[src/rtl/sub_sat_stage_pkg.sv]
// Shared constants for the post-subtractor saturation stage: default widths,
// signed 16-bit clamp limits and the skid-FIFO occupancy encoding.
package sub_sat_stage_pkg;

  localparam int DEF_WIDTH = 16;
  localparam int DEF_CNT_W = 8;

  localparam logic [15:0] SAT_MAX = 16'h7FFF;
  localparam logic [15:0] SAT_MIN = 16'h8000;

  localparam logic [1:0] ST_EMPTY = 2'd0;
  localparam logic [1:0] ST_ONE   = 2'd1;
  localparam logic [1:0] ST_FULL  = 2'd2;

endpackage

[src/rtl/sub_sat_stage_sat_clamp.sv]
// Combinational clamp of the subtractor difference to the signed limits
// according to its overflow flags.
module sat_clamp
  import sub_sat_stage_pkg::*;
#(
  parameter int WIDTH = DEF_WIDTH
) (
  input  logic [WIDTH-1:0] diff_i,
  input  logic             op_i,
  input  logic             on_i,
  output logic [WIDTH-1:0] data_o,
  output logic             sat_o
);

  // Limits are derived from WIDTH so the block also works off the 16-bit default.
  localparam logic [WIDTH-1:0] MAX_V = {1'b0, {(WIDTH-1){1'b1}}};
  localparam logic [WIDTH-1:0] MIN_V = {1'b1, {(WIDTH-1){1'b0}}};

  always_comb begin
    data_o = diff_i;
    if (op_i) begin
      data_o = MAX_V;
    end else if (on_i) begin
      data_o = MIN_V;
    end
  end

  assign sat_o = op_i | on_i;

endmodule

[src/rtl/sub_sat_stage.sv]
// Saturation + 2-entry skid buffer behind the 16-bit subtractor, with a
// saturating count of clamped words accepted.
module sub_sat_stage
  import sub_sat_stage_pkg::*;
#(
  parameter int WIDTH = DEF_WIDTH,
  parameter int CNT_W = DEF_CNT_W
) (
  input  logic             clk,
  input  logic             rst,
  input  logic             in_valid,
  output logic             in_ready,
  input  logic [WIDTH-1:0] in_diff,
  input  logic             in_op,
  input  logic             in_on,
  output logic             out_valid,
  input  logic             out_ready,
  output logic [WIDTH-1:0] out_data,
  output logic             out_sat,
  output logic [CNT_W-1:0] sat_count,
  input  logic             sat_clr
);

  localparam logic [CNT_W-1:0] CNT_MAX = '1;
  localparam logic [CNT_W-1:0] CNT_ONE = CNT_W'(1);

  logic [1:0]       state_q, state_d;
  logic [WIDTH-1:0] head_data_q, head_data_d;
  logic             head_sat_q, head_sat_d;
  logic [WIDTH-1:0] tail_data_q, tail_data_d;
  logic             tail_sat_q, tail_sat_d;
  logic [CNT_W-1:0] cnt_q, cnt_d;

  logic [WIDTH-1:0] clamp_data;
  logic             clamp_sat;
  logic             push, pop;

  sat_clamp #(.WIDTH(WIDTH)) u_sat_clamp (
    .diff_i (in_diff),
    .op_i   (in_op),
    .on_i   (in_on),
    .data_o (clamp_data),
    .sat_o  (clamp_sat)
  );

  assign in_ready  = (state_q != ST_FULL);
  assign out_valid = (state_q != ST_EMPTY);
  assign out_data  = head_data_q;
  assign out_sat   = head_sat_q;
  assign sat_count = cnt_q;

  assign push = in_valid & in_ready;
  assign pop  = out_valid & out_ready;

  always_comb begin
    state_d     = state_q;
    head_data_d = head_data_q;
    head_sat_d  = head_sat_q;
    tail_data_d = tail_data_q;
    tail_sat_d  = tail_sat_q;
    case (state_q)
      ST_EMPTY: begin
        if (push) begin
          head_data_d = clamp_data;
          head_sat_d  = clamp_sat;
          state_d     = ST_ONE;
        end
      end
      ST_ONE: begin
        if (push && !pop) begin
          tail_data_d = clamp_data;
          tail_sat_d  = clamp_sat;
          state_d     = ST_FULL;
        end else if (push && pop) begin
          head_data_d = clamp_data;
          head_sat_d  = clamp_sat;
        end else if (pop) begin
          state_d = ST_EMPTY;
        end
      end
      ST_FULL: begin
        // Tail advances into head; no push can arrive while full.
        if (pop) begin
          head_data_d = tail_data_q;
          head_sat_d  = tail_sat_q;
          state_d     = ST_ONE;
        end
      end
      default: state_d = ST_EMPTY;
    endcase
  end

  always_comb begin
    cnt_d = cnt_q;
    if (sat_clr) begin
      cnt_d = (push && clamp_sat) ? CNT_ONE : '0;
    end else if (push && clamp_sat && (cnt_q != CNT_MAX)) begin
      cnt_d = cnt_q + CNT_ONE;
    end
  end

  always_ff @(posedge clk) begin
    if (rst) begin
      state_q     <= ST_EMPTY;
      head_data_q <= '0;
      head_sat_q  <= 1'b0;
      tail_data_q <= '0;
      tail_sat_q  <= 1'b0;
      cnt_q       <= '0;
    end else begin
      state_q     <= state_d;
      head_data_q <= head_data_d;
      head_sat_q  <= head_sat_d;
      tail_data_q <= tail_data_d;
      tail_sat_q  <= tail_sat_d;
      cnt_q       <= cnt_d;
    end
  end

endmodule

[config.mk]
export PLATFORM = asap7
export DESIGN_NAME = sub_sat_stage
export DESIGN_NICKNAME = d
export VERILOG_FILES = /design/src/rtl/sub_sat_stage_pkg.sv /design/src/rtl/sub_sat_stage_sat_clamp.sv /design/src/rtl/sub_sat_stage.sv
export SDC_FILE = /design/constraint.sdc
export NUM_CORES = 1
export LEC_CHECK = 0
export ABC_CLOCK_PERIOD_IN_PS = 370
export BUFFER_PORTS_ARGS = -buffer_cell BUFx2_ASAP7_75t_R
export CORE_ASPECT_RATIO = 0.6
export CORE_MARGIN = 2.5
export CORE_UTILIZATION = 51
export CORNER = WC
export DETAILED_ROUTE_END_ITERATION = 8
export PLACE_DENSITY = 0.9
export SKIP_LAST_GASP = 1
export SLEW_MARGIN = 15
export SYNTH_ARGS = -nofsm -noshare
export SYNTH_HDL_FRONTEND = slang
export SYNTH_SLANG_ARGS = --single-unit
[constraint.sdc]
# times in ps, capacitances in fF
create_clock -name clk -period 370 [get_ports clk]
set_clock_uncertainty 15 [all_clocks]
set_input_delay 55.5 -clock clk [delete_from_list [all_inputs] [get_ports clk]]
set_output_delay 55.5 -clock clk [all_outputs]
set_load 10 [all_outputs]
# Yosys cells after proc, flatten, opt, wreduce, memory -nomap -nowiden
# Index checks and enable logic that the tools add are counted.
# classes
add_sub_neg	1
eq_ne	10
n_mux	21
bitwise	3
reduce_logical	12
# ops
op	n
16-bit 2-to-1 mux	6
16-bit case mux with 3 select lines	1
8-bit 2-to-1 mux	2
2-bit 2-to-1 mux	5
2-bit inequality test, second input constant	5
8-bit by 1-bit adder with 8-bit output, second input constant	1
8-bit inequality test, second input constant	1
3-bit inequality test, second input constant	2
2-bit case mux with 3 select lines	1
1-bit 2-to-1 mux	5
5-bit AND reduction	1
1-bit logical AND	4
4-bit AND reduction	1
2-bit nonzero test	2
1-bit case mux with 3 select lines	1
3-bit nonzero test	1
1-bit AND	2
2-bit by 1-bit equality test with 1-bit output, second input constant	1
2-bit equality test, second input constant	1
2-bit zero test	1
2-bit AND reduction	1
1-bit zero test	1
1-bit OR	1
# word_totals
reg_bits	44
in_bits	23
output_inout_bits	27
elab_cells	53

# Depth between registers and ports, before layout
# Gate-level depths: netlist (run 1).
# depth
word_depth	6
ltp_mapped	7

# Hierarchy
# From an unflattened synthesis (run 1), not the netlist that was laid out.
# hier_totals
hier_cells	299
hier_area_um2	35.123
# by_module_without_submodules
module	instances	cells_per_inst	area_per_inst_um2	seq_area_each_um2
sub_sat_stage	1	278	32.936	12.830
sat_clamp	1	21	2.187	0.000

# Least setup slack after synthesis (run 1)
# OpenSTA, ideal clock, no wires.
# synth_timing
path_type	reg-to-reg
start	reg state_q[1]
end	reg head_data_q[15], in the netlist out_data[15]
setup_ps	29.8
arrival_ps	347.4
required_time_ps	325.2
path_slack_ps	-22.2
stages_incl_launch_ff	7
n_path_buf	1
synth_period_minus_slack_ps	392.2
path_cell_list	DFFHQNx1 > BUFx3 > INVx2 > AND2x2 > INVx1 > AOI21x1 > AOI211x1
# synth_between
word_cells_on_any_way	17
classes_between	eq/ne (7); mux (1); bitwise (2); reduce/logical (7)
# synth_rtl
element	line	text
from (decl)	sub_sat_stage.sv:27	logic [1:0] state_q, state_d;
from (signal assigned)	sub_sat_stage.sv:111	state_q <= state_d;
2-bit inequality test *	sub_sat_stage.sv:46	assign in_ready = (state_q != ST_FULL);
named net in_ready	sub_sat_stage.sv:12	output logic in_ready,
1-bit AND *	sub_sat_stage.sv:52	assign push = in_valid & in_ready;
1-bit logical AND (on tied branches)	sub_sat_stage.sv:74, sub_sat_stage.sv:70	
2-bit inequality test (no line)	--	
5-bit AND reduction (no line) *	--	
to (signal assigned)	sub_sat_stage.sv:112	head_data_q <= head_data_d;
to (decl)	sub_sat_stage.sv:28	logic [WIDTH-1:0] head_data_q, head_data_d;
# The timed path passes the listed nets; every way through them passes the cells marked *.
# A chain may end at the register's enable or synchronous reset.

# Worst setup path after layout (run 1)
# layout_timing
start	reg state_q[1]
end	reg tail_data_q[8]
# layout_between
elab_chain_cells	5
word_cells_on_any_way	8
classes_between	eq/ne (2); bitwise (2); reduce/logical (4)
# layout_lines
element	line	text
2-bit nonzero test	sub_sat_stage.sv:47	assign out_valid = (state_q != ST_EMPTY);
1-bit AND	sub_sat_stage.sv:53	assign pop = out_valid & out_ready;
1-bit zero test	sub_sat_stage.sv:70	if (push && !pop) begin
1-bit logical AND	sub_sat_stage.sv:70	
2-bit AND reduction (no line) *	--	
to (signal assigned)	sub_sat_stage.sv:114	tail_data_q <= tail_data_d;
to (decl)	sub_sat_stage.sv:30	logic [WIDTH-1:0] tail_data_q, tail_data_d;
# Every way passes the cells marked *; elsewhere a longest branch is shown, timed or not.

==> flow_summary.json, run 1 <==
{
  "setup_ws_ps": -8.67,
  "netlist_area_um2": 35.3,
  "cp_max_fo": 6,
  "max_freq_mhz": 2640,
  "rr_endpoint": "tail_data_q[8]$_SDFFE_PP0P_",
  "cts_max_level": 2,
  "cts.sinks": 44,
  "synth_seq_cells": 44,
  "slew_viol_final": 0,
  "cp_num_buf_inv": 3,
  "grt_setup_unrepaired": "true",
  "first_iter_violations": 83,
  "ant_nets": 0,
  "synth_nets": 324,
  "power_mw": 0.250,
  "pwr_density_cell_nw_per_um2": 5910,
  "pwr-share-clk_pct": 21.7,
  "failed_checks": "negative setup slack",
  "cp_top_family": "buffers and inverters",
  "first_pass_iters": 4,
  "clock_latency_ps": 82,
  "fin_area_um2": 42.2,
  "syn_to_final_growth_pct": 19.4,
  "critPathLaunch": "state_q[1]$_SDFFE_PP0P_",
  "grt_pass1_vias": 2488,
  "die_h_um": 11.4,
  "placed_cells": 383,
  "combPwrFrac_pct": 29.0,
  "end_kind": "register",
  "tightestPinTransition_ps": 176,
  "vias": 2869,
  "slew_headroom_pct": 45.1,
  "crit_type": "register to register",
  "intPower_mw": 0.169,
  "final_nets": 385,
  "die_area_um2": 180,
  "fin_crit_sh_pct": 102,
  "slowest_delay_ps": 88,
  "hp-class": "input pin to register",
  "root_buffer": "BUFx4",
  "layout_commonest_cell": "BUFx2",
  "grt_usage_pct": 5.23,
  "dieWidth_um": 15.7,
  "slowest_stage": "DFFHQNx1",
  "outcome": "complete, but fails checks",
  "sw_frac_of_total_pct": 32.0,
  "peakVddDrop_mv": 4.12,
  "yosysUniqueCellTypes": 26,
  "p_leak_nw": 573,
  "netlist_top_cells_area": "DFFHQNx1 36%, OA211x2 12%, BUFx2 6.4%",
  "final_cell_mix": "70 x BUFx2, 44 x INVx1, 44 x DFFHQNx1",
  "crit_chain": "BUFx6f, BUFx2, NAND2x1, OR3x2, BUFx4f, NAND2x1, OA211x2",
  "crit_end": "tail_data_q[8]$_SDFFE_PP0P_",
  "initial_core_util_pct": 53.2,
  "num_rows": 23,
  "core-area_um2": 66.4,
  "min_period_ps": 379,
  "synth_cells": 301,
  "io_buffers": 49,
  "diodes": 0,
  "routed_wl_um": 859,
  "path_depth": 7,
  "r2r_slack_ps": -9,
  "cts_buffer_depth": 2,
  "avgSynthCellArea_um2": 0.117,
  "hold_viol": 0,
  "wl_per_cell_um": 2.11,
  "cp.arrival_ps": 427,
  "p_switching_mw": 0.0798,
  "via_per_inst": 7.05,
  "cp_common_cell": "NAND2x1",
  "synth_top_area_cell": "DFFHQNx1",
  "grt_max_degree": 34,
  "numCtsBuffers": 5,
  "cp-start-kind": "register",
  "drc": 0,
  "placed_area_um2": 39.2,
  "grt_overflow": 0,
  "cp.required_ps": 418,
  "clk_pin_slew_ps": 37,
  "sequentialPowerShare_pct": 49.3,
  "seq_area_frac_synth_pct": 36.3,
  "dp_hpwl_um": 595,
  "synth.top_cell.area_share_pct": 36.3,
  "finalSetupViolCount": 27,
  "fin_cells": 407,
  "r2r_start": "state_q[1]$_SDFFE_PP0P_",
  "max-cap-violations": 0,
  "r2r_cells": 7,
  "cts_tree": "built",
  "ios": 50,
  "n_fill_cell": 307,
  "yosys_warnings": 1,
  "drive_above_1_share_pct": 46.8,
  "grt_pass1_wl_um": 1240,
  "globalplace.congestion": 0.522
}
==> metrics by stage <==
stage                     util [%]  setup slack, ps  setup TNS (ps)  hold WS [ps]
after floorplan                  -            -12.8           -27.0          33.5
after global placement        59.1             5.29               0          66.5
after detailed placement      59.1            -1.40           -1.40          66.9
after CTS                     61.6            -2.76           -14.7          13.7
after global routing          63.6            -15.2            -375          16.1
final                         63.6            -8.67            -102          17.0
==> per-layer routing <==
metal / GRT usage [%] / vias to the layer above / routed length (um)
M1: - / 1111 / -
M4: 3.33 / 35 / 144
M6: 0 / 0 / 0
M7: 0 / - / 0
M2: 11.6 / 1476 / 311
M5: 1.80 / 2 / 39
M3: 8.97 / 245 / 363
==> worst reg2reg max path: stages (launching register included) <==
cell and delay (ps):
DFFHQNx1 88, BUFx6f 36, BUFx2 30, NAND2x1 16, OR3x2 69, BUFx4f 47, NAND2x1 18, OA211x2 41
==> synth_stat cells <==
master / instances
BUFx2: 31
OR3x1: 20
BUFx6f: 3
AND2x2: 2
AOI211x1: 2
AND4x1: 1
OA221x2: 1
BUFx12f: 1
AOI22x1: 1
AO31x2: 1
AO21x2: 1
OAI21x1: 4
INVx2: 2
AOI21x1: 3
OA21x2: 18
AO21x1: 19
NOR2x1: 21
OR4x1: 4
OR5x1: 3
DFFHQNx1: 44
BUFx3: 5
INVx1: 47
OA211x2: 37
OR2x2: 3
NAND2x1: 22
AND3x1: 5
==> logic make-up (layout without fill, tap and decap cells) <==
kind of cell    Yosys count  count (layout)  synth area share (%)
compound gates           87              89                  27.4
buf+inv                  89             147                  15.8
flops                    44              44                  36.3
simple gates             81              81                  20.5
==> repair_timing <==
item | in CTS | in global routing
setup buffers | 3 | 7
setup endpoints to repair | 4 | 24
hold buffers | 3 | 0
pin swaps | 0 | 2
cloned | 1 | 4
endpoints found under the hold margin | 5 | 0
resized for setup | 19 | 20
==> power by group through the flow <==
stage / logic [mW] / clock network (mW) / registers, mW
after global placement: 0.0651 / 0 / 0.127
after detailed placement: 0.0658 / 0 / 0.128
after global routing: 0.0749 / 0.0571 / 0.123
after CTS: 0.0687 / 0.0543 / 0.123
after floorplan: 0.0550 / 0 / 0.127
final: 0.0723 / 0.0542 / 0.123
==> how the worst min path moves through the flow <==
stage	startpoint	to	slack (ps)	cells past startpoint
6_report	rst	sat_count[5]$_SDFFE_PP0P_	17	3
5_1_grt	rst	sat_count[5]$_SDFFE_PP0P_	16	3
4_1_cts	rst	sat_count[4]$_SDFFE_PP0P_	14	3
3_5_place_dp	sat_clr	sat_count[7]$_SDFFE_PP0P_	67	2
3_3_place_gp	sat_clr	sat_count[7]$_SDFFE_PP0P_	67	2
2_1_floorplan	sat_clr	sat_count[7]$_SDFFE_PP0P_	34	1
==> flip-flops by register name (all words and copies together) (netlist names) <==
name	cells
out_data	16
out_sat	1
sat_count	8
state_q	2
tail_data_q	16
tail_sat_q	1
==> cell type report <==
class	count	area, um^2	share of cell area (%)
tap	46	1.34	3.18
timing repair buffer	92	7.90	18.7
sequential	44	12.8	30.4
inverter	49	2.29	5.42
clock buffer	5	0.510	1.21
multi-input combinational	170	17.3	40.9
clock inverter	1	0.0729	0.173
Note: power is estimated with default switching activity, not from simulation.
==> inputs of run 2 (changes only) <==
CELL_PAD_IN_SITES_DETAIL_PLACEMENT = 1   (was default)
CELL_PAD_IN_SITES_GLOBAL_PLACEMENT = 1   (was default)
CORE_UTILIZATION = 39   (was 51)
==> flow_summary.json, run 2 (same netlist as run 1, synthesis figures left out) <==
{
  "outcome": "complete, but fails checks",
  "failed_checks": "negative setup slack",
  "via_per_inst": 6.93,
  "hold_viol": 0,
  "clock_latency_ps": 85,
  "first_iter_violations": 78,
  "cp-start-kind": "register",
  "min_period_ps": 380,
  "rr_endpoint": "out_sat$_SDFFE_PP0P_",
  "drc": 0,
  "globalplace.congestion": 0.506,
  "grt_usage_pct": 5.28,
  "die_h_um": 12.4,
  "dieWidth_um": 17.3,
  "peakVddDrop_mv": 2.28,
  "p_leak_nw": 609,
  "wl_m4_um": 130,
  "cp.required_ps": 418,
  "root_buffer": "BUFx4",
  "core-area_um2": 85.7,
  "cp.arrival_ps": 428,
  "max_freq_mhz": 2630,
  "crit_type": "register to register",
  "slew_headroom_pct": 68.7,
  "vias": 2933,
  "grt_max_degree": 19,
  "ant_nets": 0,
  "first_pass_iters": 4,
  "cts.sinks": 44,
  "grt_pass1_vias": 2757,
  "grt_overflow": 0,
  "tightestPinTransition_ps": 100,
  "die_area_um2": 214,
  "wl_m3_um": 438,
  "cts_buffer_depth": 2,
  "pwr_density_cell_nw_per_um2": 6400,
  "grt_pass1_wl_um": 1420,
  "cp_max_fo": 6,
  "finalSetupViolCount": 31,
  "hold_depth": 3,
  "diodes": 0,
  "hp-class": "input pin to register",
  "num_rows": 26,
  "cts_max_level": 2,
  "cts_tree": "built",
  "wl_per_cell_um": 2.34,
  "hold_path_end": "out_sat$_SDFFE_PP0P_",
  "syn_to_final_growth_pct": 24.7,
  "slew_viol_final": 0,
  "grt_setup_unrepaired": "true",
  "routed_wl_um": 990,
  "fin_crit_sh_pct": 103,
  "drive_above_1_share_pct": 49.9,
  "post-place-ws_ps": -14.3,
  "final_cell_mix": "75 x BUFx2, 44 x INVx1, 44 x DFFHQNx1",
  "clk_pin_slew_ps": 39,
  "end_kind": "register",
  "worstHoldStart": "rst",
  "r2r_start": "state_q[0]$_SDFFE_PP0P_",
  "setup_ws_ps": -9.77,
  "ios": 50,
  "io_buffers": 49,
  "max-cap-violations": 0,
  "top_layer": "M5",
  "dp_hpwl_um": 669,
  "initial_core_util_pct": 41.3,
  "r2r_cells": 6,
  "r2r_slack_ps": -10,
  "final_nets": 393,
  "m2_length_um": 376,
  "final_util_pct": 51.4,
  "layout_commonest_cell": "BUFx2",
  "numCtsBuffers": 5
}
-- run 2: cell count changes in the layout (fill, tap and decap cells not counted), sizes merged --
| cell | previous run | this run |
|---|---|---|
| BUF | 97 | 108 |
| INV | 50 | 49 |
-- run 2: final cells by class --
| class | count | area (um^2) |
|---|---|---|
| inverters | 49 | 2.29 |
| well taps | 52 | 1.52 |
| multi-input cells | 170 | 17.6 |
| flip-flops and latches | 44 | 12.8 |
| fillers | 622 | 41.6 |
| clock buffers | 8 | 1.14 |
| repair buffers | 100 | 8.69 |
-- run 2: worst max path at each step --
stage	from	to	slack [ps]	depth (start not counted)
after floorplan	sat_count[3]$_SDFFE_PP0P_	sat_count[1]$_SDFFE_PP0P_	-13	5
after global placement	state_q[1]$_SDFFE_PP0P_	out_sat$_SDFFE_PP0P_	-2	6
after detailed placement	state_q[1]$_SDFFE_PP0P_	out_sat$_SDFFE_PP0P_	-14	6
after CTS	state_q[0]$_SDFFE_PP0P_	in_ready	-9	4
after global routing	state_q[1]$_SDFFE_PP0P_	tail_data_q[0]$_SDFFE_PP0P_	-18	7
final	state_q[0]$_SDFFE_PP0P_	out_sat$_SDFFE_PP0P_	-10	6
-- run 2: report_power, final --
group	switching [mW]	leakage (nW)	internal [mW]
Sequential	0.00449	117	0.119
Clock	0.0376	21.0	0.0462
Combinational	0.0425	471	0.0318
-- run 2: what timing repair did --
item	CTS	global route
gates cloned	4	1
setup endpoints to repair	31	46
resized for setup	32	19
hold buffers	3	0
pin swaps	10	11
setup buffers	8	6
endpoints found under the hold margin	5	0
-- run 2: metrics by stage --
step / cell area (um^2) / total power, mW / hold WS (ps) / cells / setup TNS [ps]
3_5_place_dp: 39.7 / 0.195 / 66.0 / 393 / -88.5
6_report: 44.1 / 0.282 / 10.3 / 423 / -210
2_1_floorplan: 35.5 / 0.182 / 33.5 / 301 / -27.0
4_1_cts: 43.0 / 0.280 / 7.70 / 416 / -87.9
3_3_place_gp: 39.7 / 0.194 / 65.5 / 393 / -1.54
5_1_grt: 44.1 / 0.289 / 7.65 / 423 / -504
-- run 2: per-layer routing --
| metal | vias up | GRT usage [%] |
|---|---|---|
| M1 | 1129 | - |
| M2 | 1572 | 11.5 |
| M3 | 192 | 9.58 |
| M4 | 40 | 2.77 |
| M5 | 0 | 1.85 |
| M6 | 0 | 0 |
| M7 | - | 0 |
-- run 2: critical path, cell delays in order, from the launching register on --
cell and delay [ps]:
DFFHQNx1 90, BUFx3 40, OA211x2 59, AO21x2 60, BUFx6f 39, OR2x2 37
AOI21x1 16
